--- config.mk ---
export PLATFORM = ihp-sg13g2
export DESIGN_NAME = blueintegral_operand_loader
export DESIGN_NICKNAME = d
export VERILOG_FILES = /design/src/rtl/blueintegral_mat_pkg.sv /design/src/rtl/blueintegral_sync.sv /design/src/rtl/blueintegral_operand_loader.sv
export SDC_FILE = /design/constraint.sdc
export NUM_CORES = 1
export LEC_CHECK = 0
export BUFFER_PORTS_ARGS = -buffer_cell sg13g2_buf_2
export CORE_MARGIN = 20
export CORE_UTILIZATION = 59
export DETAILED_ROUTE_END_ITERATION = 12
export GPL_TIMING_DRIVEN = 0
export PLACE_DENSITY = 0.9
export SETUP_SLACK_MARGIN = 0.05
export SLEW_MARGIN = 40
export SYNTH_ARGS = -nofsm -noshare
export SYNTH_HDL_FRONTEND = slang
export SYNTH_SLANG_ARGS = --single-unit
--- constraint.sdc ---
create_clock -name clk -period 2.3 [get_ports clk]
set_input_delay 0.23 -clock clk [delete_from_list [all_inputs] [get_ports clk]]
set_output_delay 0.23 -clock clk [all_outputs]
set_load 0.03 [all_outputs]
--- src/rtl/blueintegral_mat_pkg.sv ---
// Shared constants and phase encoding for the binary matrix multiplier datapath.
// Used by the operand loader, the multiplier and any later stages.
package blueintegral_mat_pkg;

    localparam int unsigned NIBBLE_W  = 4;
    localparam int unsigned OPERAND_W = 8;
    localparam int unsigned COUNT_W   = 4;

    // Loader phase; the encoding is visible on the debug pins.
    typedef enum logic [1:0] {
        WAIT_A     = 2'b00,
        WAIT_B     = 2'b01,
        FULL       = 2'b10,
        PHASE_RSVD = 2'b11
    } phase_e;

endpackage

--- src/rtl/blueintegral_sync.sv ---
// Multi-stage flop chain for bringing pin-level signals into the clk domain.
// All bits travel through the same number of stages, so bundled bits stay aligned.
// Ports:
//   clk_i    clock, rising edge
//   reset_i  synchronous active-high reset, clears every stage
//   d_i      asynchronous input bundle
//   q_o      synchronised bundle, Stages edges behind d_i
module blueintegral_sync #(
    parameter int unsigned Width  = 1,
    parameter int unsigned Stages = 2
) (
    input  logic             clk_i,
    input  logic             reset_i,
    input  logic [Width-1:0] d_i,
    output logic [Width-1:0] q_o
);

    logic [Width-1:0] stage_q [Stages];

    always_ff @(posedge clk_i) begin
        if (reset_i) begin
            for (int i = 0; i < int'(Stages); i++) begin
                stage_q[i] <= '0;
            end
        end else begin
            stage_q[0] <= d_i;
            for (int i = 1; i < int'(Stages); i++) begin
                stage_q[i] <= stage_q[i-1];
            end
        end
    end

    assign q_o = stage_q[Stages-1];

endmodule

--- src/rtl/blueintegral_operand_loader.sv ---
// Operand loader for the 2x2 binary matrix multiplier. Collects two 4-bit nibbles
// (A then B), each marked by a rising edge on a slow asynchronous pin strobe, and
// presents the double-buffered {A,B} word to the multiplier.
// Ports:
//   clk            clock, rising edge
//   reset          synchronous active-high reset
//   data_in        nibble from the pins
//   load_strb      asynchronous strobe, one nibble per rising edge
//   operand_data   {A,B} word for the multiplier, changes only on a B capture
//   operand_valid  set once a full pair has been captured
//   phase          loader phase encoding for debug
//   load_count     completed pairs modulo 16
// SYNC_STAGES: synchroniser depth, legal range 2..4.
module blueintegral_operand_loader
    import blueintegral_mat_pkg::*;
#(
    parameter int unsigned SYNC_STAGES = 2
) (
    input  logic                 clk,
    input  logic                 reset,
    input  logic [NIBBLE_W-1:0]  data_in,
    input  logic                 load_strb,
    output logic [OPERAND_W-1:0] operand_data,
    output logic                 operand_valid,
    output logic [1:0]           phase,
    output logic [COUNT_W-1:0]   load_count
);

    localparam int unsigned SyncW = NIBBLE_W + 2;

    logic [SyncW-1:0]    sync_out;
    logic                sync_filled;
    logic                strb_s;
    logic [NIBBLE_W-1:0] nib_s;

    // The constant 1 rides the chain next to the strobe: it marks the point where the
    // synchroniser output reflects the pin rather than its own reset zeros. Without it
    // a strobe held high through reset release would look low for a few cycles and arm.
    blueintegral_sync #(
        .Width  (SyncW),
        .Stages (SYNC_STAGES)
    ) u_sync (
        .clk_i   (clk),
        .reset_i (reset),
        .d_i     ({1'b1, load_strb, data_in}),
        .q_o     (sync_out)
    );

    assign sync_filled = sync_out[SyncW-1];
    assign strb_s      = sync_out[NIBBLE_W];
    assign nib_s       = sync_out[NIBBLE_W-1:0];

    logic                 strb_prev_q, strb_prev_d;
    logic                 armed_q, armed_d;
    phase_e               phase_q, phase_d;
    logic [NIBBLE_W-1:0]  a_stage_q, a_stage_d;
    logic [OPERAND_W-1:0] data_q, data_d;
    logic                 valid_q, valid_d;
    logic [COUNT_W-1:0]   count_q, count_d;
    logic                 cap;

    always_ff @(posedge clk) begin
        if (reset) begin
            strb_prev_q <= 1'b0;
            armed_q     <= 1'b0;
            phase_q     <= WAIT_A;
            a_stage_q   <= '0;
            data_q      <= '0;
            valid_q     <= 1'b0;
            count_q     <= '0;
        end else begin
            strb_prev_q <= strb_prev_d;
            armed_q     <= armed_d;
            phase_q     <= phase_d;
            a_stage_q   <= a_stage_d;
            data_q      <= data_d;
            valid_q     <= valid_d;
            count_q     <= count_d;
        end
    end

    always_comb begin
        strb_prev_d = strb_s;
        armed_d     = armed_q | (sync_filled & ~strb_s);
        phase_d     = phase_q;
        a_stage_d   = a_stage_q;
        data_d      = data_q;
        valid_d     = valid_q;
        count_d     = count_q;

        cap = strb_s & ~strb_prev_q & armed_q;

        case (phase_q)
            WAIT_A, FULL: begin
                if (cap) begin
                    a_stage_d = nib_s;
                    phase_d   = WAIT_B;
                end
            end
            WAIT_B: begin
                // Only the B capture touches the multiplier-facing registers.
                if (cap) begin
                    data_d  = {a_stage_q, nib_s};
                    valid_d = 1'b1;
                    count_d = count_q + COUNT_W'(1);
                    phase_d = FULL;
                end
            end
            default: begin
                phase_d = WAIT_A;
            end
        endcase
    end

    assign operand_data  = data_q;
    assign operand_valid = valid_q;
    assign phase         = phase_q;
    assign load_count    = count_q;

endmodule

==> results of run 1 <==
-- flip-flops by register name (all words and copies together) (netlist names) --
register	cells
operand_data	8
load_count	4
a_stage_q	4
operand_valid	1
strb_prev_q	1
phase	2
armed_q	1
u_sync.stage_q	12
-- metal layers --
metal | track usage | wire, um | vias up
Metal5 | 0 | 0 | -
Metal2 | 0.144 | 2170 | 363
Metal1 | - | - | 501
Metal4 | 0.000900 | 131 | 0
Metal3 | 0.0724 | 1360 | 19
-- power by group --
part	internal (mW)	switching, mW
logic	0.0123	0.0180
clock network	0.0860	0.130
registers	0.783	0.00221
-- per-stage QoR --
step / hold WS [ns] / setup WS, ns / utilization / instances
after floorplan: 0.246 / 1.42 / - / 146
after global placement: 0.247 / 1.42 / 0.742 / 166
after detailed placement: 0.250 / 1.23 / 0.751 / 171
after CTS: 0.129 / 1.25 / 0.781 / 187
after global routing: 0.103 / 1.18 / 0.781 / 187
final: 0.147 / 1.26 / 0.781 / 187
-- worst min-delay path by stage --
stage / endpoint / cells after the start / slack, ns
final: u_sync.stage_q[0][4]$_SDFF_PP0_ / 2 / 0.15
after global routing: u_sync.stage_q[0][4]$_SDFF_PP0_ / 2 / 0.10
after CTS: u_sync.stage_q[0][4]$_SDFF_PP0_ / 2 / 0.13
after detailed placement: u_sync.stage_q[0][10]$_SDFF_PP0_ / 1 / 0.25
after global placement: u_sync.stage_q[0][7]$_SDFF_PP0_ / 1 / 0.25
after floorplan: u_sync.stage_q[0][10]$_SDFF_PP0_ / 1 / 0.25
-- worst register-to-register path, delay by kind of cell, from the launching register on --
kind	cells	stage delay, ns
flops	1	0.20
buf+inv	2	0.24
simple gates	2	0.29
mux	1	0.20
-- area by class of cell --
cell class / instances / area [um2] / area share
flip-flops and latches: 33 / 1620 / 0.528
multi-input cells: 69 / 780 / 0.255
tie cells: 33 / 240 / 0.0782
repair buffers: 25 / 218 / 0.0711
clock buffers: 9 / 81.6 / 0.0267
plain buffers: 7 / 67.1 / 0.0219
clock inverters: 7 / 38.1 / 0.0124
inverters: 4 / 21.8 / 0.00711
-- cell usage in the layout, fill, tap and decap left out, types with 2 or more instances in the layout --
cell / count
nor2_2: 2
mux2_1: 15
dfrbpq_1: 33
nor2b_1: 30
buf_1: 9
nor3_1: 3
tiehi: 33
buf_2: 30
nand3b_1: 2
inv_1: 11
nor2_1: 7
a21oi_1: 3
buf_4: 2
-- Yosys cell counts --
| cell type | instances | area (um2) |
|---|---|---|
| mux2_2 | 1 | 20.0 |
| buf_4 | 2 | 29.0 |
| or2_1 | 1 | 9.07 |
| dfrbpq_1 | 33 | 1620 |
| nand3_1 | 1 | 9.07 |
| buf_2 | 1 | 9.07 |
| nand2b_2 | 1 | 14.5 |
| a21oi_1 | 3 | 27.2 |
| tiehi | 1 | 7.26 |
| buf_1 | 4 | 29.0 |
| inv_1 | 4 | 21.8 |
| nand2_1 | 1 | 7.26 |
| nor3_1 | 3 | 27.2 |
| nor2b_1 | 30 | 272 |
| nor2_1 | 7 | 50.8 |
| nor2_2 | 2 | 21.8 |
| nor4_1 | 1 | 10.9 |
| mux2_1 | 15 | 272 |
| nand3b_1 | 2 | 25.4 |
| a21o_1 | 1 | 12.7 |
-- cell families after synthesis --
family	Yosys count
compound gates	4
buf+inv	11
flops	33
mux	16
other cells	1
simple gates	49
==> flow_summary.yaml, run 1 <==
place:
  dp_hpwl_um: 2740
  post_dp_cell_area_mm2: 0.00294
  gp_congestion: 0.499
  io_buffers: 20
pwr:
  p_leak_nw: 71.3
  finalPower_mw: 1.03
  p_per_area_mw_per_mm2: 337
  ir_worst_vdd_mv: 3.14
synth:
  ys_ff_latch: 33
  ys_types: 20
  synthMuxAreaShare: 0.117
  synth_xor_xnor_area_share: 0
  synth_compound_area_frac: 0.0160
  synth_warnings: 1
  synthCells: 114
  syn-cell-area_mm2: 0.00249
  synthSimpleGateAreaFrac: 0.180
  syn_area_per_cell_um2: 21.9
  synth_comb_area_leader: "simple AND/OR/NAND/NOR gates"
  ys_seq_area_frac: 0.648
critical_path:
  startpoint: "u_sync.stage_q[0][10]$_SDFF_PP0_"
  path_buf_inv: 2
  critPathMaxFanout: 8
  r2r_start: "u_sync.stage_q[0][10]$_SDFF_PP0_"
  cp_slowest_cell: "dfrbpq_1"
  ff2ff_setup_slack_ns: 1.26
  start_kind: "register"
  cp_top_family: "simple AND/OR/NAND/NOR gates"
  critical_path_depth: 5
  end_kind: "register"
  reg2reg_depth: 5
  criticalPathCategory: "register to register"
  r2r_end: "operand_data[6]$_SDFFE_PP0P_"
  path_cells: "nand3b_1 > buf_4 > buf_1 > nor2_2 > mux2_1"
  required_ns: 2.41
  crit_arrival_ns: 1.15
  setup.worst_path.end: "operand_data[6]$_SDFFE_PP0P_"
  cpPeakStageDelay_ns: 0.20
floorplan:
  dieArea_mm2: 0.0110
  start_util: 0.636
  nWellTaps: 0
  rows: 16
  ios: 22
  core-area_mm2: 0.00392
  fp.dieH_um: 105
  die_w_um: 105
layout:
  finish.instance_area_mm2: 0.00306
  fillers: 153
  num-nets-final: 189
  drive_gt1_frac: 0.193
  n_antenna_cell: 0
  syn2layout_area_growth_pct: 22.9
clocking:
  clkLatencyLatePin_ns: 0.23
  cts_hold_buf: 0
  cts_buffer_depth: 2
  post_cts_resize_count: 0
  h-tree-depth: 3
  cts.sinks: 33
  cts_tree: "done"
  root_buffer: "buf_2"
  clk_pin_slew_worst_paths_ns: 0.06
  cts_setup_buffers: 0
  numCtsBuffers: 9
detailed_routing:
  ant_nets: 0
  drcViolationCount: 0
  wire_per_inst_um: 19.6
  drtIter0Drc: 54
  num_vias: 883
  firstDrtPassIters: 4
  routed_wl_um: 3660
  vias_per_cell: 4.72
grt:
  grt_pass1_wl_um: 5840
  grt_pass1_vias: 953
  grt_max_degree: 9
  grt_antenna_before_repair: 0
  grt_remaining_overflow: 0
  grtUsageTotal: 0.0519
sta:
  final.min_clock_period_ns: 1.04
  finalSetupTns_ns: 0
  report.final.hold_viol_count: 0
  setup_violations: 0
  clock_skew_ns: 0.00460
  fmax_mhz: 964
  max_slew_margin: 0.927
  min_period_over_period: 0.451
  rsz0062_at_grt: "no"
  slew_violations: 0
  worst_pin_slew_ns: 0.184
  fanout_violations: 0
worst_hold_path:
  min_path_type: "input pin to register"
  min_from: "load_strb"
run_status:
  status: "complete, no violations"
flow_run:
  cap_viol_max_count: 0
Note: power is estimated with default switching activity, not from simulation.
==> run 2, diff against run 1 <==
CORE_UTILIZATION = 49   (was 59)
PLACE_DENSITY = 0.81   (was 0.9)
clock period = 0.8 ns   (was 2.3 ns; I/O delays follow)
==> run 2 against run 1 <==
The run now ends with negative setup slack unresolved. Clock power grew to 3.9 times the previous value. Global-route usage is 0.70 points lower. Combinational power grew to 3.7 times the previous value. Core utilization is 8.5 points lower.
==> flow_summary.yaml, run 2 (synthesized netlist as in run 1, its figures left out) <==
run_status:
  status: "complete, but fails checks"
  violations: "negative setup slack"
place:
  io_buffers: 20
  gp_congestion: 0.507
  dp_hpwl_um: 2560
floorplan:
  rows: 18
  ios: 22
  die_w_um: 111
  fp.dieH_um: 111
  nWellTaps: 0
  dieArea_mm2: 0.0124
  start_util: 0.516
  core-area_mm2: 0.00483
layout:
  layout_commonest_cell: "tiehi"
  syn2layout_area_growth_pct: 35.0
  num-nets-final: 205
  n_antenna_cell: 0
  largest_reg_flops: 12
  drive_gt1_frac: 0.232
  mostFrequentLayoutCells: "tiehi (33), dfrbpq_1 (31), nor2b_1 (30)"
  final_core_util: 0.696
  top_register: "u_sync.stage_q"
critical_path:
  startpoint: "armed_q$_SDFF_PP0_"
  required_ns: 0.90
  ff2ff_setup_slack_ns: -0.09
  criticalPathCategory: "register to register"
  cpPeakStageDelay_ns: 0.18
  path_cells: "nand3b_1 > buf_4 > buf_8 > buf_1 > nor3_2 > mux2_1"
  critPathMaxFanout: 7
  cp_slowest_cell: "dfrbpq_1"
  start_kind: "register"
  end_kind: "register"
  crit_arrival_ns: 0.99
  r2r_start: "armed_q$_SDFF_PP0_"
pwr:
  p_switching_mw: 0.472
  p_sw_frac: 0.146
  clkPwrFrac: 0.263
  finalPower_mw: 3.23
  intPower_mw: 2.75
  p_comb_frac: 0.034
  seqPwrFrac: 0.703
  p_leak_nw: 114
  ir_worst_vdd_mv: 8.44
  p_per_area_mw_per_mm2: 958
grt:
  grt_antenna_before_repair: 0
  grt_remaining_overflow: 0
  grt_pass1_vias: 984
  grt_max_degree: 9
  grt_pass1_wl_um: 5830
  grtUsageTotal: 0.0448
clocking:
  cts.sinks: 33
  cts_buffer_depth: 2
  clkLatencyLatePin_ns: 0.22
  clk_pin_slew_worst_paths_ns: 0.04
  root_buffer: "buf_4"
  numCtsBuffers: 9
  cts_tree: "done"
  h-tree-depth: 3
sta:
  setup_violations: 18
  fmax_mhz: 1120
  max_slew_margin: 0.931
  worst_pin_slew_ns: 0.173
  clock_skew_ns: 0.00713
  fanout_violations: 0
  min_period_over_period: 1.11
  report.final.hold_viol_count: 0
  rsz0062_at_grt: "yes"
  final.min_clock_period_ns: 0.891
  setup_ws_ns: -0.0908
  slew_violations: 0
detailed_routing:
  num_vias: 939
  wire_per_inst_um: 18.3
  firstDrtPassIters: 4
  metal4_length_um: 39
  drtIter0Drc: 25
  routed_wl_um: 3720
  ant_nets: 0
  top_layer: "Metal4"
  metal3_wirelength_um: 1550
  drcViolationCount: 0
  vias_per_cell: 4.63
  wl_metal2_um: 2130
worst_hold_path:
  min_path_type: "input pin to register"
  min_from: "reset"
flow_run:
  cap_viol_max_count: 0
-- run 2: cell types whose count changed in the layout (fill, tap and decap cells not counted), sizes merged --
| cell | change |
|---|---|
| buf | +11 |
| dlygate4sd3 | +5 |
-- run 2: layout make-up --
class / instances / area, um2
buffer: 7 / 76.2
timing repair buffer: 41 / 432
clock buffer: 9 / 131
clock inverter: 7 / 38.1
sequential: 33 / 1620
multi-input combinational: 69 / 807
inverter: 4 / 21.8
tie: 33 / 240
fill: 210 / 1470
-- run 2: critical path: cells and delay by family, from the launching register on --
kind / cells / cell delay [ns]
flops: 1 / 0.18
mux: 1 / 0.18
buf+inv: 3 / 0.24
simple gates: 2 / 0.17
-- run 2: metal layers --
| layer | vias to the layer above | track usage |
|---|---|---|
| Metal3 | 11 | 0.0686 |
| Metal1 | 535 | - |
| Metal5 | - | 0 |
| Metal4 | 0 | 0 |
| Metal2 | 393 | 0.117 |
-- run 2: power groups by stage --
stage                     Combinational, mW  Clock [mW]  Sequential [mW]
after global placement               0.0767           0             2.29
after global routing                  0.123       0.941             2.27
after detailed placement             0.0845           0             2.29
after floorplan                      0.0600           0             2.29
final                                 0.111       0.848             2.27
after CTS                            0.0893       0.873             2.27
-- run 2: metrics by stage --
stage,instances,instance area [um2],setup TNS [ns],hold WS [ns],worst slack [ns]
6_report,203,3370,-1.10,0.136,-0.0908
5_1_grt,203,3370,-1.99,0.151,-0.149
4_1_cts,192,3210,-1.27,0.00291,-0.104
3_5_place_dp,171,2950,-4.10,0.234,-0.238
3_3_place_gp,166,2910,-0.573,0.233,-0.0685
2_1_floorplan,146,2730,-0.152,0.170,-0.0242
-- run 2: path summary, 6_finish.rpt --
check                                     to  cells after the start
max               load_count[2]$_SDFFE_PP0P_                      6
min               operand_valid$_SDFFE_PP0P_                      3
max reg2reg       load_count[2]$_SDFFE_PP0P_                      6
min reg2reg  u_sync.stage_q[0][9]$_SDFF_PP0_                      1
-- run 2: repair_timing --
action	4_1_cts	5_1_grt
pin swaps	6	6
setup buffers	5	6
hold buffers	0	5
endpoints found under the hold margin	0	5
resized for setup	6	6
endpoints found under the setup margin	19	27
==> run 3, diff against run 2 <==
ABC_AREA = 1   (was default)
RECOVER_POWER = 25   (was default)
==> run 3 against run 2 <==
Critical path depth increased by 2. Final cell count increased by 7.4%. Non-clock buffer count increased by 5. Maximum frequency decreased by 12%. Design area decreased by 0.86%. Clock power decreased by 25%. Total power decreased by 6.8%. Worst setup slack got worse by 0.12 ns. Die area decreased by 3.7%. Global-route usage increased by 0.48 points. Synthesized cell count increased by 7.0%. The run still ends with negative setup slack unresolved.
==> flow_summary.yaml, run 3 <==
clocking:
  h-tree-depth: 3
  cts_buffer_depth: 2
  clk_pin_slew_worst_paths_ns: 0.07
  cts.sinks: 33
  clkLatencyLatePin_ns: 0.24
  root_buffer: "buf_2"
  numCtsBuffers: 9
  cts_tree: "done"
detailed_routing:
  routed_wl_um: 4260
  drtIter0Drc: 88
  firstDrtPassIters: 4
  ant_nets: 0
  drcViolationCount: 0
  wire_per_inst_um: 19.5
  num_vias: 1035
  vias_per_cell: 4.75
pwr:
  p_sw_frac: 0.150
  clkPwrFrac: 0.211
  ir_worst_vdd_mv: 9.49
  p_leak_nw: 94.4
  p_comb_frac: 0.035
  seqPwrFrac: 0.754
  p_per_area_mw_per_mm2: 901
  intPower_mw: 2.55
  p_switching_mw: 0.452
  finalPower_mw: 3.01
layout:
  num-nets-final: 220
  drive_gt1_frac: 0.271
  final_core_util: 0.756
  syn2layout_area_growth_pct: 42.0
  top_register: "u_sync.stage_q"
  largest_reg_flops: 12
  fillers: 172
  mostFrequentLayoutCells: "buf_2 (33), tiehi (33), dfrbpq_1 (32)"
  n_antenna_cell: 0
floorplan:
  dieArea_mm2: 0.0119
  die_w_um: 109
  ios: 22
  start_util: 0.533
  fp.dieH_um: 109
  core-area_mm2: 0.00441
  nWellTaps: 0
  rows: 17
critical_path:
  r2r_start: "armed_q$_SDFF_PP0_"
  crit_arrival_ns: 1.14
  cp_slowest_cell: "dfrbpq_1"
  criticalPathCategory: "register to register"
  critPathMaxFanout: 5
  cp_top_family: "buffers and inverters"
  path_buf_inv: 4
  end_kind: "register"
  required_ns: 0.92
  path_cells: "nand3_1 > buf_1 > buf_2 > nor2_2 > buf_2 > inv_4 > nor2_2 > nor2_1"
  cpPeakStageDelay_ns: 0.20
  start_kind: "register"
  startpoint: "armed_q$_SDFF_PP0_"
grt:
  grt_pass1_vias: 1022
  grt_max_degree: 9
  grt_remaining_overflow: 0
  grtUsageTotal: 0.0497
  grt_antenna_before_repair: 0
  grt_pass1_wl_um: 6360
synth:
  yosysTopAreaCellShare: 0.688
  synthCells: 122
  synth.most_common_cell: "dfrbpq_1"
  syn_area_per_cell_um2: 19.3
  ys_types: 17
  ys_seq_area_frac: 0.688
  synth_top_cells_by_area: "dfrbpq_1 (69%), nor2_1 (9.6%), nor2b_1 (5.0%)"
  synth_warnings: 1
  ys_ff_latch: 33
  yosysTopAreaCell: "dfrbpq_1"
  synthTopCellsByCount: "dfrbpq_1 (33), nor2_1 (31), nor2b_1 (13), o21ai_1 (12), inv_1 (8)"
  ys.flop_type: "dfrbpq_1"
  syn-cell-area_mm2: 0.00235
worst_hold_path:
  min_from: "reset"
  min_path_type: "input pin to register"
sta:
  setup_violations: 19
  final.min_clock_period_ns: 1.02
  report.final.hold_viol_count: 0
  max_slew_margin: 0.929
  setup_ws_ns: -0.215
  worst_pin_slew_ns: 0.177
  fanout_violations: 0
  clock_skew_ns: 0.0138
  min_period_over_period: 1.27
  finalSetupTns_ns: -3.17
  slew_violations: 0
  hold-worst-slack_ns: 0.113
  fmax_mhz: 985
  rsz0062_at_grt: "yes"
flow_run:
  cap_viol_max_count: 0
place:
  io_buffers: 20
  dp_hpwl_um: 2710
  gp_congestion: 0.504
run_status:
  violations: "negative setup slack"
  status: "complete, but fails checks"
-- run 3: what timing repair did --
item,CTS,global route
pin swaps,9,8
gates resized for setup,10,9
endpoints found under the setup margin,19,20
endpoints found under the hold margin,6,0
setup buffers,13,4
hold buffers,6,0
-- run 3: power groups by stage --
| stage | Clock (mW) | Sequential [mW] | Combinational (mW) |
|---|---|---|---|
| CTS | 0.641 | 2.26 | 0.0962 |
| detailed placement | 0 | 2.30 | 0.0741 |
| global route | 0.725 | 2.26 | 0.119 |
| finish | 0.635 | 2.27 | 0.106 |
| floorplan | 0 | 2.30 | 0.0523 |
| global placement | 0 | 2.30 | 0.0685 |
-- run 3: worst min-delay path, cell delays in order --
cell     delay [ns]
buf_2          0.05
buf_1          0.14
nor2b_1        0.05
-- run 3: per-layer routing --
| layer | vias to the layer above | global-route usage | wire length [um] |
|---|---|---|---|
| Metal5 | - | 0 | 0 |
| Metal4 | 0 | 0 | 79 |
| Metal3 | 28 | 0.0714 | 1570 |
| Metal2 | 447 | 0.136 | 2610 |
| Metal1 | 560 | - | - |
-- run 3: layout make-up --
type                            count  area (um2)  share of cell area
Multi-Input combinational cell     75         666               0.200
Tie cell                           33         240              0.0718
Timing Repair Buffer               48         568               0.170
Clock inverter                      7        38.1              0.0114
Sequential cell                    33        1620               0.485
Clock buffer                        9        81.6              0.0245
Inverter                            8        52.6              0.0158
Buffer                              5        72.6              0.0218
-- run 3: kinds of logic (layout without fill, tap and decap cells) --
kind of cell / count (synthesis) / after routing / share of synthesized area
and+or+nand+nor: 58 / 58 / 0.198
DFF: 33 / 33 / 0.688
AOI/OAI and AO/OA: 17 / 17 / 0.0656
buffers and inverters: 13 / 77 / 0.0456
other: 1 / 33 / 0.00309
-- run 3: path summary, 6_finish.rpt --
path                                      to  slack, ns  cells past startpoint
max                a_stage_q[2]$_SDFFE_PP0P_      -0.22                      8
min          u_sync.stage_q[0][7]$_SDFF_PP0_       0.11                      3
max reg2reg        a_stage_q[2]$_SDFFE_PP0P_      -0.22                      8
min reg2reg  u_sync.stage_q[0][7]$_SDFF_PP0_       0.25                      1
-- run 3: stage by stage --
| step | area (um2) | std cells | worst slack, ns |
|---|---|---|---|
| after floorplan | 2630 | 154 | -0.0345 |
| after global placement | 2810 | 174 | -0.0880 |
| after detailed placement | 2840 | 179 | -0.308 |
| after CTS | 3270 | 214 | -0.0924 |
| after global routing | 3340 | 218 | -0.278 |
| final | 3340 | 218 | -0.215 |
